===== src/rtl/line_write_buffer.sv =====
// Single-entry write-back buffer: holds a dirty line, coalesces same-line
// writes, forwards to miss reads and drains to pmem when pmem is idle.
module line_write_buffer #(
  parameter int HOLD_CYCLES = 4,
  parameter int ADDR_WIDTH  = 16,
  parameter int LINE_WIDTH  = 128
) (
  input  logic                  clk,
  input  logic                  reset,
  input  logic                  wb_valid,
  input  logic [ADDR_WIDTH-1:0] wb_addr,
  input  logic [LINE_WIDTH-1:0] wb_data,
  output logic                  wb_ready,
  input  logic [ADDR_WIDTH-1:0] fwd_addr,
  output logic                  fwd_hit,
  output logic [LINE_WIDTH-1:0] fwd_data,
  input  logic                  pmem_busy,
  output logic                  pmem_write,
  output logic [ADDR_WIDTH-1:0] pmem_address,
  output logic [LINE_WIDTH-1:0] pmem_wdata,
  input  logic                  pmem_resp,
  output logic                  empty
);

  localparam int TW = ADDR_WIDTH - 4;
  localparam int CW = (HOLD_CYCLES < 1) ? 1 : $clog2(HOLD_CYCLES + 1);
  localparam logic [CW-1:0] CMAX = CW'(HOLD_CYCLES);

  typedef enum logic [1:0] {
    EMPTY = 2'd0,
    HELD  = 2'd1,
    DRAIN = 2'd2
  } state_e;

  state_e                state_q, state_d;
  logic [TW-1:0]         tag_q, tag_d;
  logic [LINE_WIDTH-1:0] data_q, data_d;
  logic [CW-1:0]         cnt_q, cnt_d;
  logic                  pwrite_q, pwrite_d;

  logic [TW-1:0] wb_tag;
  logic          tag_match;
  logic          xfer;
  logic          unused_lsb;

  assign wb_tag     = wb_addr[ADDR_WIDTH-1:4];
  assign tag_match  = (wb_tag == tag_q);
  assign xfer       = wb_valid && wb_ready;
  assign unused_lsb = ^{wb_addr[3:0], fwd_addr[3:0]};

  always_ff @(posedge clk or posedge reset) begin
    if (reset) begin
      state_q  <= EMPTY;
      tag_q    <= '0;
      data_q   <= '0;
      cnt_q    <= '0;
      pwrite_q <= 1'b0;
    end else begin
      state_q  <= state_d;
      tag_q    <= tag_d;
      data_q   <= data_d;
      cnt_q    <= cnt_d;
      pwrite_q <= pwrite_d;
    end
  end

  always_comb begin
    state_d  = state_q;
    tag_d    = tag_q;
    data_d   = data_q;
    cnt_d    = cnt_q;
    pwrite_d = pwrite_q;
    unique case (state_q)
      EMPTY: begin
        if (xfer) begin
          tag_d   = wb_tag;
          data_d  = wb_data;
          cnt_d   = '0;
          state_d = HELD;
        end
      end
      HELD: begin
        if (xfer) begin
          data_d = wb_data;
          cnt_d  = '0;
        end else begin
          if (cnt_q != CMAX) cnt_d = cnt_q + CW'(1);
          // a pending wb_valid here is a conflicting line: drain to make room
          if (!pmem_busy && (cnt_q == CMAX || wb_valid)) begin
            state_d  = DRAIN;
            pwrite_d = 1'b1;
          end
        end
      end
      DRAIN: begin
        if (pmem_resp) begin
          state_d  = EMPTY;
          pwrite_d = 1'b0;
        end
      end
      default: begin
        state_d  = EMPTY;
        pwrite_d = 1'b0;
      end
    endcase
  end

  always_comb begin
    wb_ready     = 1'b0;
    empty        = (state_q == EMPTY);
    fwd_hit      = (state_q != EMPTY) &&
                   (fwd_addr[ADDR_WIDTH-1:4] == tag_q);
    fwd_data     = data_q;
    pmem_write   = pwrite_q;
    pmem_address = {tag_q, 4'b0};
    pmem_wdata   = data_q;
    unique case (state_q)
      EMPTY:   wb_ready = 1'b1;
      HELD:    wb_ready = tag_match;
      DRAIN:   wb_ready = 1'b0;
      default: wb_ready = 1'b0;
    endcase
  end

endmodule

===== config.mk =====
export PLATFORM = asap7
export DESIGN_NAME = line_write_buffer
export DESIGN_NICKNAME = d
export VERILOG_FILES = /design/src/rtl/line_write_buffer.sv
export SDC_FILE = /design/constraint.sdc
export NUM_CORES = 1
export LEC_CHECK = 0
export ABC_AREA = 1
export BUFFER_PORTS_ARGS = -buffer_cell BUFx4_ASAP7_75t_R
export CAP_MARGIN = 20
export CELL_PAD_IN_SITES_DETAIL_PLACEMENT = 1
export CELL_PAD_IN_SITES_GLOBAL_PLACEMENT = 1
export CORE_UTILIZATION = 33
export CORNER = TC
export CTS_CLUSTER_DIAMETER = 50
export DETAILED_ROUTE_END_ITERATION = 6
export PLACE_DENSITY = 0.74
export SLEW_MARGIN = 20
export SYNTH_ARGS = -nofsm -noshare
export SYNTH_HDL_FRONTEND = slang
export SYNTH_SLANG_ARGS = --single-unit

===== constraint.sdc =====
# times in ps, capacitances in fF
create_clock -name clk -period 1330 [get_ports clk]
set_input_delay 199.5 -clock clk [delete_from_list [all_inputs] [get_ports clk]]
set_output_delay 199.5 -clock clk [all_outputs]
set_load 1 [all_outputs]

# Yosys cells after proc, flatten, opt, wreduce, memory -nomap -nowiden
# Index checks and enable logic that the tools add are counted.
[classes]
n_addsub = 1
eq_ne = 11
mux = 14
n_bitwise = 1
reduce_logical = 14
[ops]
columns = ["cell", "n"]
rows = [
  ["== test 12 bit", 2],
  ["2-to-1 mux 3 bit", 3],
  ["2-to-1 mux 2 bit", 4],
  ["AND reduction 4 bit", 2],
  ["!= test 2 bit (second input constant)", 3],
  ["!= test 3 bit (second input constant)", 2],
  ["case mux 2 bit (3 select lines)", 1],
  ["case mux 3 bit (2 select lines)", 1],
  ["AND reduction 2 bit", 2],
  ["nonzero test 2 bit", 2],
  ["adder 3 x 1 -> 3 bit (second input constant)", 1],
  ["== test 3 bit (second input constant)", 1],
  ["logical AND 1 bit", 3],
  ["2-to-1 mux 1 bit", 3],
  ["case mux 1 bit (3 select lines)", 1],
  ["AND reduction 3 bit", 1],
  ["== test 2 x 1 -> 1 bit (second input constant)", 1],
  ["== test 2 bit (second input constant)", 1],
  ["logical NOT 2 bit", 1],
  ["!= test 2 x 1 -> 1 bit (second input constant)", 1],
  ["case mux 1 bit (2 select lines)", 1],
  ["OR reduction 2 bit", 1],
  ["logical NOT 1 bit", 1],
  ["logical OR 1 bit", 1],
  ["inverter 1 bit", 1],
]
[word_totals]
regBits = 146
input_bits = 165
word_cells = 46

# Depth between registers and ports, before layout
# Gate-level depths: netlist (run 1).
[logic_depth]
word_depth = 6
depth_mapped = 11
depth_no_buf = 9

# Worst setup path after synthesis (run 1)
# No wires, ideal clock.
[synth_path]
path_type = "input -> output"
from = "in fwd_addr[14]"
to = "out fwd_hit"
t_arrival_ps = 297.7
required_ps = 1130.5
slack_ps = 832.8
cell_stages = 3
cell_sequence = "XOR2x2 -> AND4x1 -> AND5x1"
[synth_between]
elab_chain_len = 2
[synth_lines]
columns = ["element", "line_no", "rtl"]
rows = [
  ["start: declaration", "14", "input logic [ADDR_WIDTH-1:0] fwd_addr,"],
  ["== test 12 bit", "112", "(fwd_addr[ADDR_WIDTH-1:4] == tag_q);"],
  ["logical AND 1 bit", "111", "fwd_hit = (state_q != EMPTY) &&"],
  ["end: declaration", "15", "output logic fwd_hit,"],
]
# No other way between the ends.

# Worst setup path after layout (run 1)
[layout_path]
from = "reg state_q[0]"
to = "out fwd_hit"
[layout_between]
elab_chain_len = 2
[layout_lines]
columns = ["element", "line_no", "rtl"]
rows = [
  ["start: declaration", "35", "state_e state_q, state_d;"],
  ["start signal: assignment", "59", "state_q <= state_d;"],
  ["nonzero test 2 bit", "111", ""],
  ["logical AND 1 bit", "111", ""],
]
# No other way between the ends.

==> impl_metrics.json, run 1 <==
{
  "timing.rr.start": "state_q[0]",
  "final_cell_mix": "429 x BUFx4, 149 x INVx1, 146 x DFFASRHQNx1, 146 x TIEHIx1, 134 x OAI21x1",
  "dp_hpwl_um": 2450,
  "final_common_cell": "BUFx4",
  "design_area_um2": 165,
  "insertion_delay_ps": 85,
  "finalSetupTns_ps": 0,
  "syn-instance-count": 826,
  "routed_wl_um": 2940,
  "numCtsBuffers": 17,
  "ant_nets": 0,
  "ctsHoldBuffers": 0,
  "cp-end-kind": "primary output",
  "setup_viol": 0,
  "fp.dieH_um": 20.9,
  "crit_fanout": 15,
  "synth_cell_types": 28,
  "cp-startpoint": "state_q[0]",
  "synthArstFlopShare": 1.00,
  "cts_buffer_depth": 2,
  "cts_sinks": 146,
  "boundaryPins": 441,
  "core-area_um2": 351,
  "crit_chain": "AND2x2, INVx1, AND4x1, AND5x1, BUFx4",
  "power.total_w": 0.000852,
  "vias": 8312,
  "cts_tree": "built",
  "skew_ps": 5.74,
  "synth_area_per_cell_um2": 0.143,
  "seqPwrFrac": 0.320,
  "combPwrFrac": 0.539,
  "drive_gt1_frac": 0.439,
  "p_sw_w": 0.000300,
  "max_stage_delay_ps": 84,
  "clkTransAtPathRegs_ps": 14,
  "cp.arrival_ps": 361,
  "die_area_um2": 438,
  "outcome": "completed",
  "synth_warnings": 1,
  "required_ps": 1131,
  "drt_iter0_markers": 267,
  "drv_cap": 0,
  "gp_congestion": 0.550,
  "rows": 69,
  "h-tree-depth": 4,
  "critical_path_class": "register to primary output",
  "cts-root-buf": "BUFx4",
  "antenna_cells": 0,
  "grt_pass1_wl_um": 4410,
  "area_delta_synth_final_pct": 39.6,
  "start_util": 0.337,
  "max-slew-margin-rel": 0.240,
  "hold_viol": 0,
  "placed_area_um2": 159,
  "tightest_slew_ps": 243,
  "grt_max_degree": 162,
  "rsz0062_at_grt": "no",
  "hold_class": "register to register",
  "period_needed_ps": 560,
  "crit_slowest_cell": "DFFASRHQNx1",
  "vias_per_cell": 5.90,
  "syn_area_um2": 118,
  "post-place-cells": 1378,
  "synth_seq_area_share": 0.468,
  "fin_nets": 1427,
  "synth_seq_cells": 146,
  "slew_viol_final": 0,
  "drcViolationCount": 0,
  "cts_resized": 0,
  "cp-start-kind": "register",
  "clockPowerShare": 0.141,
  "ir_drop_mv": 1.39,
  "post_drt_wl_per_cell_um": 2.09,
  "fin_crit_sh": 0.421,
  "grtUsageTotal": 0.0806,
  "ys.flop_type": "DFFASRHQNx1",
  "internal_power_w": 0.000552,
  "min_from": "fwd_data[126]",
  "sw_frac_of_total": 0.352,
  "leakagePower_nw": 127,
  "grt_pass1_vias": 8112,
  "port_buffers": 428,
  "dr.pass1.iters": 3,
  "p_per_area_mw_per_mm2": 5170,
  "grt-ovfl-total": 0,
  "cts_setup_buffers": 0,
  "fin_util": 0.470,
  "fmax_mhz": 1780,
  "final_cells": 1410,
  "die-width_um": 20.9
}
path summary, 6_finish.rpt:
kind	to	slack [ps]	cells after the start
max	fwd_hit	770	5
min	fwd_data[126]	56	1
max reg2reg	fwd_data[6]	865	8
min reg2reg	fwd_data[126]	56	1
max in group asynchronous	fwd_data[59]	993	4
min in group asynchronous	fwd_data[52]	139	2
power by group through the flow:
stage	clock [W]	combinational, W	sequential, W
finish	0.000120	0.000459	0.000273
global route	0.000126	0.000483	0.000278
CTS	0.000123	0.000463	0.000274
detailed placement	0	0.000463	0.000277
global placement	0	0.000458	0.000276
floorplan	0	0.000286	0.000270
kinds of logic after synthesis:
logic type,count (synthesis),synth area share
AOI/OAI and AO/OA,154,0.149
DFF,146,0.468
buffers and inverters,316,0.177
and+or+nand+nor,180,0.167
other,2,0.000740
xor gates and xnor gates,28,0.0380
synth_stat cells, drive strengths merged (3+ instances only):
| master | instances | area share |
|---|---|---|
| INV | 151 | 0.056 |
| NOR3 | 3 | 0.0041 |
| NAND2 | 145 | 0.14 |
| XNOR2 | 16 | 0.022 |
| OAI21 | 134 | 0.13 |
| XOR2 | 12 | 0.016 |
| NOR2 | 13 | 0.010 |
| AO21 | 13 | 0.0096 |
| DFFASRHQN | 146 | 0.47 |
| AND3 | 14 | 0.010 |
| BUF | 165 | 0.12 |
flip-flops by register name (all words and copies together), names as in the netlist:
| signal | count |
|---|---|
| fwd_data | 128 |
| state_q | 2 |
| cnt_q | 3 |
| pmem_write | 1 |
| tag_q | 12 |
through the flow:
stage,worst slack [ps],hold slack (ps)
2_1_floorplan,735,54.7
3_3_place_gp,706,56.0
3_5_place_dp,721,56.5
4_1_cts,762,56.2
5_1_grt,751,57.3
6_report,770,55.6
critical path, delay by kind of cell, from the launching register on:
family,cells,cell delay [ps]
flip-flops,1,84
buffers and inverters,2,60
AND/OR/NAND/NOR,3,131
cell type report:
type,instances,area [um2]
fill,2295,186
sequential,146,55.3
timing repair buffer,434,45.5
multi-input combinational,362,41.8
inverter,151,6.66
tie,150,6.56
clock buffer,26,4.69
tap,138,4.02
clock inverter,3,0.233
routing by layer:
| layer | routed length, um | GRT usage | vias to the layer above |
|---|---|---|---|
| M6 | 0 | 0 | 0 |
| M4 | 390 | 0.0449 | 225 |
| M7 | 0 | 0 | - |
| M3 | 1220 | 0.139 | 615 |
| M2 | 1090 | 0.175 | 4398 |
| M5 | 246 | 0.0436 | 2 |
| M1 | - | - | 3072 |
Power figures use the tool's default switching activity.
==> run 2: changes to the inputs <==
--- a/config.mk
+++ b/config.mk
@@ -14,7 +14,7 @@
 export CORNER = TC
 export CTS_CLUSTER_DIAMETER = 50
 export DETAILED_ROUTE_END_ITERATION = 6
-export PLACE_DENSITY = 0.74
+export PLACE_DENSITY = 0.77
 export SLEW_MARGIN = 20
 export SYNTH_ARGS = -nofsm -noshare
 export SYNTH_HDL_FRONTEND = slang
==> constraint.sdc (replaced) <==
# times in ps, capacitances in fF
create_clock -name clk -period 480 [get_ports clk]
set_input_delay 72 -clock clk [delete_from_list [all_inputs] [get_ports clk]]
set_output_delay 72 -clock clk [all_outputs]
set_load 1 [all_outputs]
==> run 2 against run 1 <==
Net effect:
- combinational power increased to 2.7 times the previous value
- count of clock-buffer cells in the layout decreased by 4
- routed wire length increased by 1.2%
- critical path type unchanged
- largest power group unchanged
==> impl_metrics.json, run 2 (same netlist as run 1, synthesis figures left out) <==
{
  "boundaryPins": 441,
  "p_per_area_mw_per_mm2": 14300,
  "cts_tree": "built",
  "cts_resized": 0,
  "setup_viol": 0,
  "required_ps": 408,
  "vias": 8325,
  "cts_sinks": 146,
  "port_buffers": 428,
  "cts-root-buf": "BUFx4",
  "ant_nets": 0,
  "reg2regPathDepth": 10,
  "finalSetupTns_ps": 0,
  "dr.pass1.iters": 4,
  "antenna_cells": 0,
  "rows": 69,
  "cp.arrival_ps": 325,
  "final_cell_mix": "429 x BUFx4, 149 x INVx1, 146 x DFFASRHQNx1, 146 x TIEHIx1, 134 x OAI21x1",
  "critical_path_class": "register to primary output",
  "cp-start-kind": "register",
  "outcome": "completed",
  "hold_viol": 0,
  "gp_congestion": 0.555,
  "post_drt_wl_per_cell_um": 2.10,
  "grt_max_degree": 75,
  "routed_wl_um": 2980,
  "hold_class": "input port to register",
  "regToRegSetupSlack_ps": 111,
  "max-slew-margin-rel": 0.406,
  "vias_per_cell": 5.86,
  "leakagePower_nw": 127,
  "drive_gt1_frac": 0.444,
  "insertion_delay_ps": 84,
  "core-area_um2": 351,
  "multiInputGateArea_um2": 41.8,
  "area_delta_synth_final_pct": 39.7,
  "setup_ws_ps": 83.4,
  "ir_drop_mv": 3.37,
  "die_area_um2": 438,
  "drcViolationCount": 0,
  "grt_pass1_vias": 8237,
  "cts_buffer_depth": 2,
  "slew_viol_final": 0,
  "largest_register_ffs": 128,
  "cts_setup_buffers": 0,
  "pre_cts_slack_ps": 111,
  "period_needed_ps": 397,
  "skew_ps": 6.46,
  "cp-end-kind": "primary output",
  "start_util": 0.337,
  "tightest_slew_ps": 190,
  "fillers": 2318,
  "grt-ovfl-total": 0,
  "drv_cap": 0,
  "fp.dieH_um": 20.9,
  "timing.rr.start": "tag_q[2]",
  "reg2reg_to": "fwd_data[9]",
  "drt_iter0_markers": 174,
  "fin_nets": 1436,
  "final_common_cell": "BUFx4",
  "regArea_um2": 55.3,
  "numCtsBuffers": 17,
  "clkTransAtPathRegs_ps": 18,
  "crit_end": "fwd_hit",
  "crit_fanout": 5,
  "cp-startpoint": "state_q[0]",
  "fmax_mhz": 2520,
  "die-width_um": 20.9,
  "grtUsageTotal": 0.0813,
  "fin_crit_sh": 0.826,
  "dp_hpwl_um": 2500,
  "rsz0062_at_grt": "no",
  "h-tree-depth": 4,
  "grt_pass1_wl_um": 4470,
  "ctsHoldBuffers": 0
}
[run 2: cell count changes in the layout (fill, tap and decap cells not counted), sizes merged]
cell | previous run | this run
INV | 154 | 159
CKINVDC | 0 | 1
BUF | 460 | 465
[run 2: worst max-delay path: stages (launching register included)]
cell and delay, ps:
DFFASRHQNx1 84, AND2x2 35, INVx1 20, AND4x1 34, AND5x1 41, BUFx4 26
[run 2: worst min-delay path by stage]
stage	from	end	slack [ps]	cells after the start
2_1_floorplan	fwd_data[0]	fwd_data[0]	55	1
3_3_place_gp	fwd_data[117]	fwd_data[117]	56	1
3_5_place_dp	fwd_data[86]	fwd_data[86]	57	1
4_1_cts	wb_data[0]	fwd_data[0]	11	3
5_1_grt	wb_data[24]	fwd_data[24]	8	3
6_report	wb_data[24]	fwd_data[24]	14	3
[run 2: power breakdown]
part / internal (W) / switching [W] / total, W
clock: 0.000189 / 0.000149 / 0.000338
sequential: 0.000608 / 0.000150 / 0.000757
combinational: 0.000715 / 0.000549 / 0.00126
[run 2: per-stage QoR]
stage	area [um2]	power (W)	utilization	hold WS (ps)	std cells
CTS	165	0.00239	0.470	10.7	1421
global route	165	0.00246	0.470	7.55	1421
finish	165	0.00236	0.470	13.9	1421
floorplan	125	0.00154	-	54.7	974
global placement	160	0.00203	0.455	56.0	1390
detailed placement	160	0.00205	0.455	56.6	1390
[run 2: cell type report]
class	count	area share
clock buffers	22	0.0254
clock inverters	9	0.00645
inverters	151	0.0404
multi-input cells	362	0.253
flip-flops and latches	146	0.335
well taps	138	0.0244
tie cells	150	0.0397
repair buffers	443	0.275
[run 2: layer usage]
metal	global-route usage	wire, um	vias to the layer above
M1	-	-	3092
M2	0.167	1050	4412
M3	0.144	1240	590
M4	0.0500	413	229
M5	0.0446	274	2
M6	0	0	0
M7	0	0	-
==> run 3: changes to the inputs <==
--- a/config.mk
+++ b/config.mk
@@ -5,7 +5,7 @@
 export SDC_FILE = /design/constraint.sdc
 export NUM_CORES = 1
 export LEC_CHECK = 0
-export ABC_AREA = 1
+export ABC_AREA = 0
 export BUFFER_PORTS_ARGS = -buffer_cell BUFx4_ASAP7_75t_R
 export CAP_MARGIN = 20
 export CELL_PAD_IN_SITES_DETAIL_PLACEMENT = 1
@@ -14,7 +14,7 @@
 export CORNER = TC
 export CTS_CLUSTER_DIAMETER = 50
 export DETAILED_ROUTE_END_ITERATION = 6
-export PLACE_DENSITY = 0.77
+export PLACE_DENSITY = 0.76
 export SLEW_MARGIN = 20
 export SYNTH_ARGS = -nofsm -noshare
 export SYNTH_HDL_FRONTEND = slang
==> constraint.sdc (replaced) <==
# times in ps, capacitances in fF
create_clock -name clk -period 400 [get_ports clk]
set_input_delay 60 -clock clk [delete_from_list [all_inputs] [get_ports clk]]
set_output_delay 60 -clock clk [all_outputs]
set_load 1 [all_outputs]
==> run 3 against run 2 <==
Net effect:
- count of clock-buffer cells in the layout is 1 higher
- largest power group unchanged
- die area is 5.6% lower
- total power is 17% higher
==> impl_metrics.json, run 3 <==
{
  "synth_warnings": 1,
  "largest_register_ffs": 128,
  "synth_cell_types": 30,
  "vias_per_cell": 6.33,
  "period_needed_ps": 386,
  "required_ps": 340,
  "insertion_delay_ps": 85,
  "hold_viol": 0,
  "cp-end-kind": "primary output",
  "regToRegSetupSlack_ps": 30,
  "final_common_cell": "BUFx4",
  "ys.flop_type": "DFFASRHQNx1",
  "finalSetupTns_ps": 0,
  "clkTransAtPathRegs_ps": 18,
  "fmax_mhz": 2590,
  "synth_fa_ha_area_frac": 0,
  "leakagePower_nw": 134,
  "numCtsBuffers": 17,
  "dr.pass1.iters": 3,
  "synth_xor_area_frac": 0.0313,
  "drive_gt1_frac": 0.583,
  "start_util": 0.336,
  "crit_fanout": 3,
  "cts_buffer_depth": 2,
  "post_drt_wl_per_cell_um": 2.29,
  "synth_common_cells": "156 x BUFx2, 147 x INVx1, 146 x DFFASRHQNx1",
  "port_buffers": 428,
  "grt_pass1_wl_um": 4730,
  "syn_area_um2": 111,
  "fp.dieH_um": 20.3,
  "core-area_um2": 330,
  "grt-ovfl-total": 0,
  "setup_viol": 0,
  "gp_congestion": 0.586,
  "grt_max_degree": 132,
  "drcViolationCount": 0,
  "critical_path_class": "register to primary output",
  "min_from": "wb_addr[4]",
  "cts_tree": "built",
  "outcome": "completed",
  "fin_crit_sh": 0.965,
  "cts-root-buf": "BUFx4",
  "synth.top_cells.by_area": "DFFASRHQNx1 50%, OA21x2 13%, BUFx2 10%, AO21x2 7.4%, INVx1 5.8%",
  "max-slew-margin-rel": 0.422,
  "die-width_um": 20.3,
  "final_cells": 1397,
  "yosys.area_share.simple": 0.0341,
  "rows": 67,
  "synth_comb_area_leader": "compound AO/OA/AOI/OAI gates",
  "drt_iter0_markers": 171,
  "synth_area_per_cell_um2": 0.137,
  "area_delta_synth_final_pct": 43.3,
  "yosysTopAreaCell": "DFFASRHQNx1",
  "cp.arrival_ps": 326,
  "synthArstFlopShare": 1.00,
  "synth_compound_area_frac": 0.254,
  "synth_top_area_frac": 0.499,
  "cts_resized": 0,
  "fin_nets": 1415,
  "cp-start-kind": "register",
  "dp_hpwl_um": 2440,
  "synth_seq_cells": 146,
  "boundaryPins": 441,
  "ir_drop_mv": 3.75,
  "syn-instance-count": 812,
  "ant_nets": 0,
  "h-tree-depth": 4,
  "post-place-cells": 1357,
  "die_area_um2": 413,
  "hold_class": "input port to register",
  "drv_cap": 0,
  "routed_wl_um": 3200,
  "skew_ps": 6.62,
  "cp-startpoint": "tag_q[0]",
  "synth_seq_area_share": 0.499,
  "rsz0062_at_grt": "no",
  "cts_sinks": 146,
  "final_cell_mix": "429 x BUFx4, 146 x INVx1, 146 x DFFASRHQNx1, 146 x TIEHIx1, 142 x OA21x2",
  "grtUsageTotal": 0.0916,
  "antenna_cells": 0,
  "tightest_slew_ps": 185,
  "grt_pass1_vias": 8325,
  "timing.rr.start": "tag_q[3]",
  "p_per_area_mw_per_mm2": 17300,
  "slew_viol_final": 0,
  "synth.most_common_cell": "BUFx2",
  "vias": 8844
}
[run 3: changes by cell type after synthesis, sizes merged, moves of 7 or more]
cell and delta:
NAND2 -143, OA21 +140, OAI21 -129, AO21 +116
OR2 +13, BUF +12, AND3 -9, NOR2 -8
XNOR2 -7
[run 3: worst max-delay path, cell delays in order, from the launching register on]
cell and delay, ps:
DFFASRHQNx1 73, XNOR2x2 43, OR4x1 38, OR5x1 50
NOR2x1 12, BUFx4 25
[run 3: what timing repair did]
item                                    in CTS  in global routing
setup buffers                                0                  1
endpoints found under the setup margin       0                  1
hold endpoints to repair                     0                 10
hold buffers                                 0                  7
[run 3: final timing paths]
path                                 endpoint  depth (start not counted)
min in group asynchronous        fwd_data[93]                          3
worst min-delay path                 tag_q[0]                          2
worst max register to register   fwd_data[45]                          7
worst max-delay path                  fwd_hit                          5
max in group asynchronous       fwd_data[114]                          4
worst min register to register     pmem_write                          1
[run 3: logic make-up (layout without fill, tap and decap cells)]
logic type,Yosys count,in the layout
AO/OA/AOI/OAI,280,280
buffers and inverters,324,627
other,2,150
AND/OR/NAND/NOR,39,39
flip-flops,146,146
XOR/XNOR,21,21
[run 3: where the power goes]
part           switching, W  total (W)  internal, W
clock              0.000181   0.000419     0.000238
sequential        0.0000854   0.000802     0.000717
combinational      0.000594    0.00153     0.000936
[run 3: area by class of cell]
| class | instances | area, um2 |
|---|---|---|
| Clock buffer | 23 | 4.43 |
| Timing Repair Buffer | 448 | 46.0 |
| Sequential cell | 146 | 55.3 |
| Tie cell | 150 | 6.56 |
| Fill cell | 2178 | 171 |
| Inverter | 147 | 6.47 |
| Clock inverter | 9 | 0.816 |
| Tap cell | 134 | 3.91 |
| Multi-Input combinational cell | 340 | 35.4 |
[run 3: per-layer routing]
metal / track usage / wire (um)
M7: 0 / 0
M6: 0 / 0
M5: 0.0381 / 230
M4: 0.0526 / 452
M3: 0.164 / 1360
M2: 0.202 / 1160
[run 3: metrics by stage]
stage / hold slack, ps / instance area (um2) / total power (W) / utilization / worst slack [ps]
after floorplan: 55.0 / 117 / 0.00174 / - / 108
after global placement: 57.0 / 153 / 0.00234 / 0.464 / 57.5
after detailed placement: 57.7 / 153 / 0.00235 / 0.464 / 57.4
after CTS: 3.29 / 158 / 0.00277 / 0.480 / 9.01
after global routing: 0.149 / 159 / 0.00285 / 0.481 / 0.0551
final: 7.00 / 159 / 0.00275 / 0.481 / 14.0
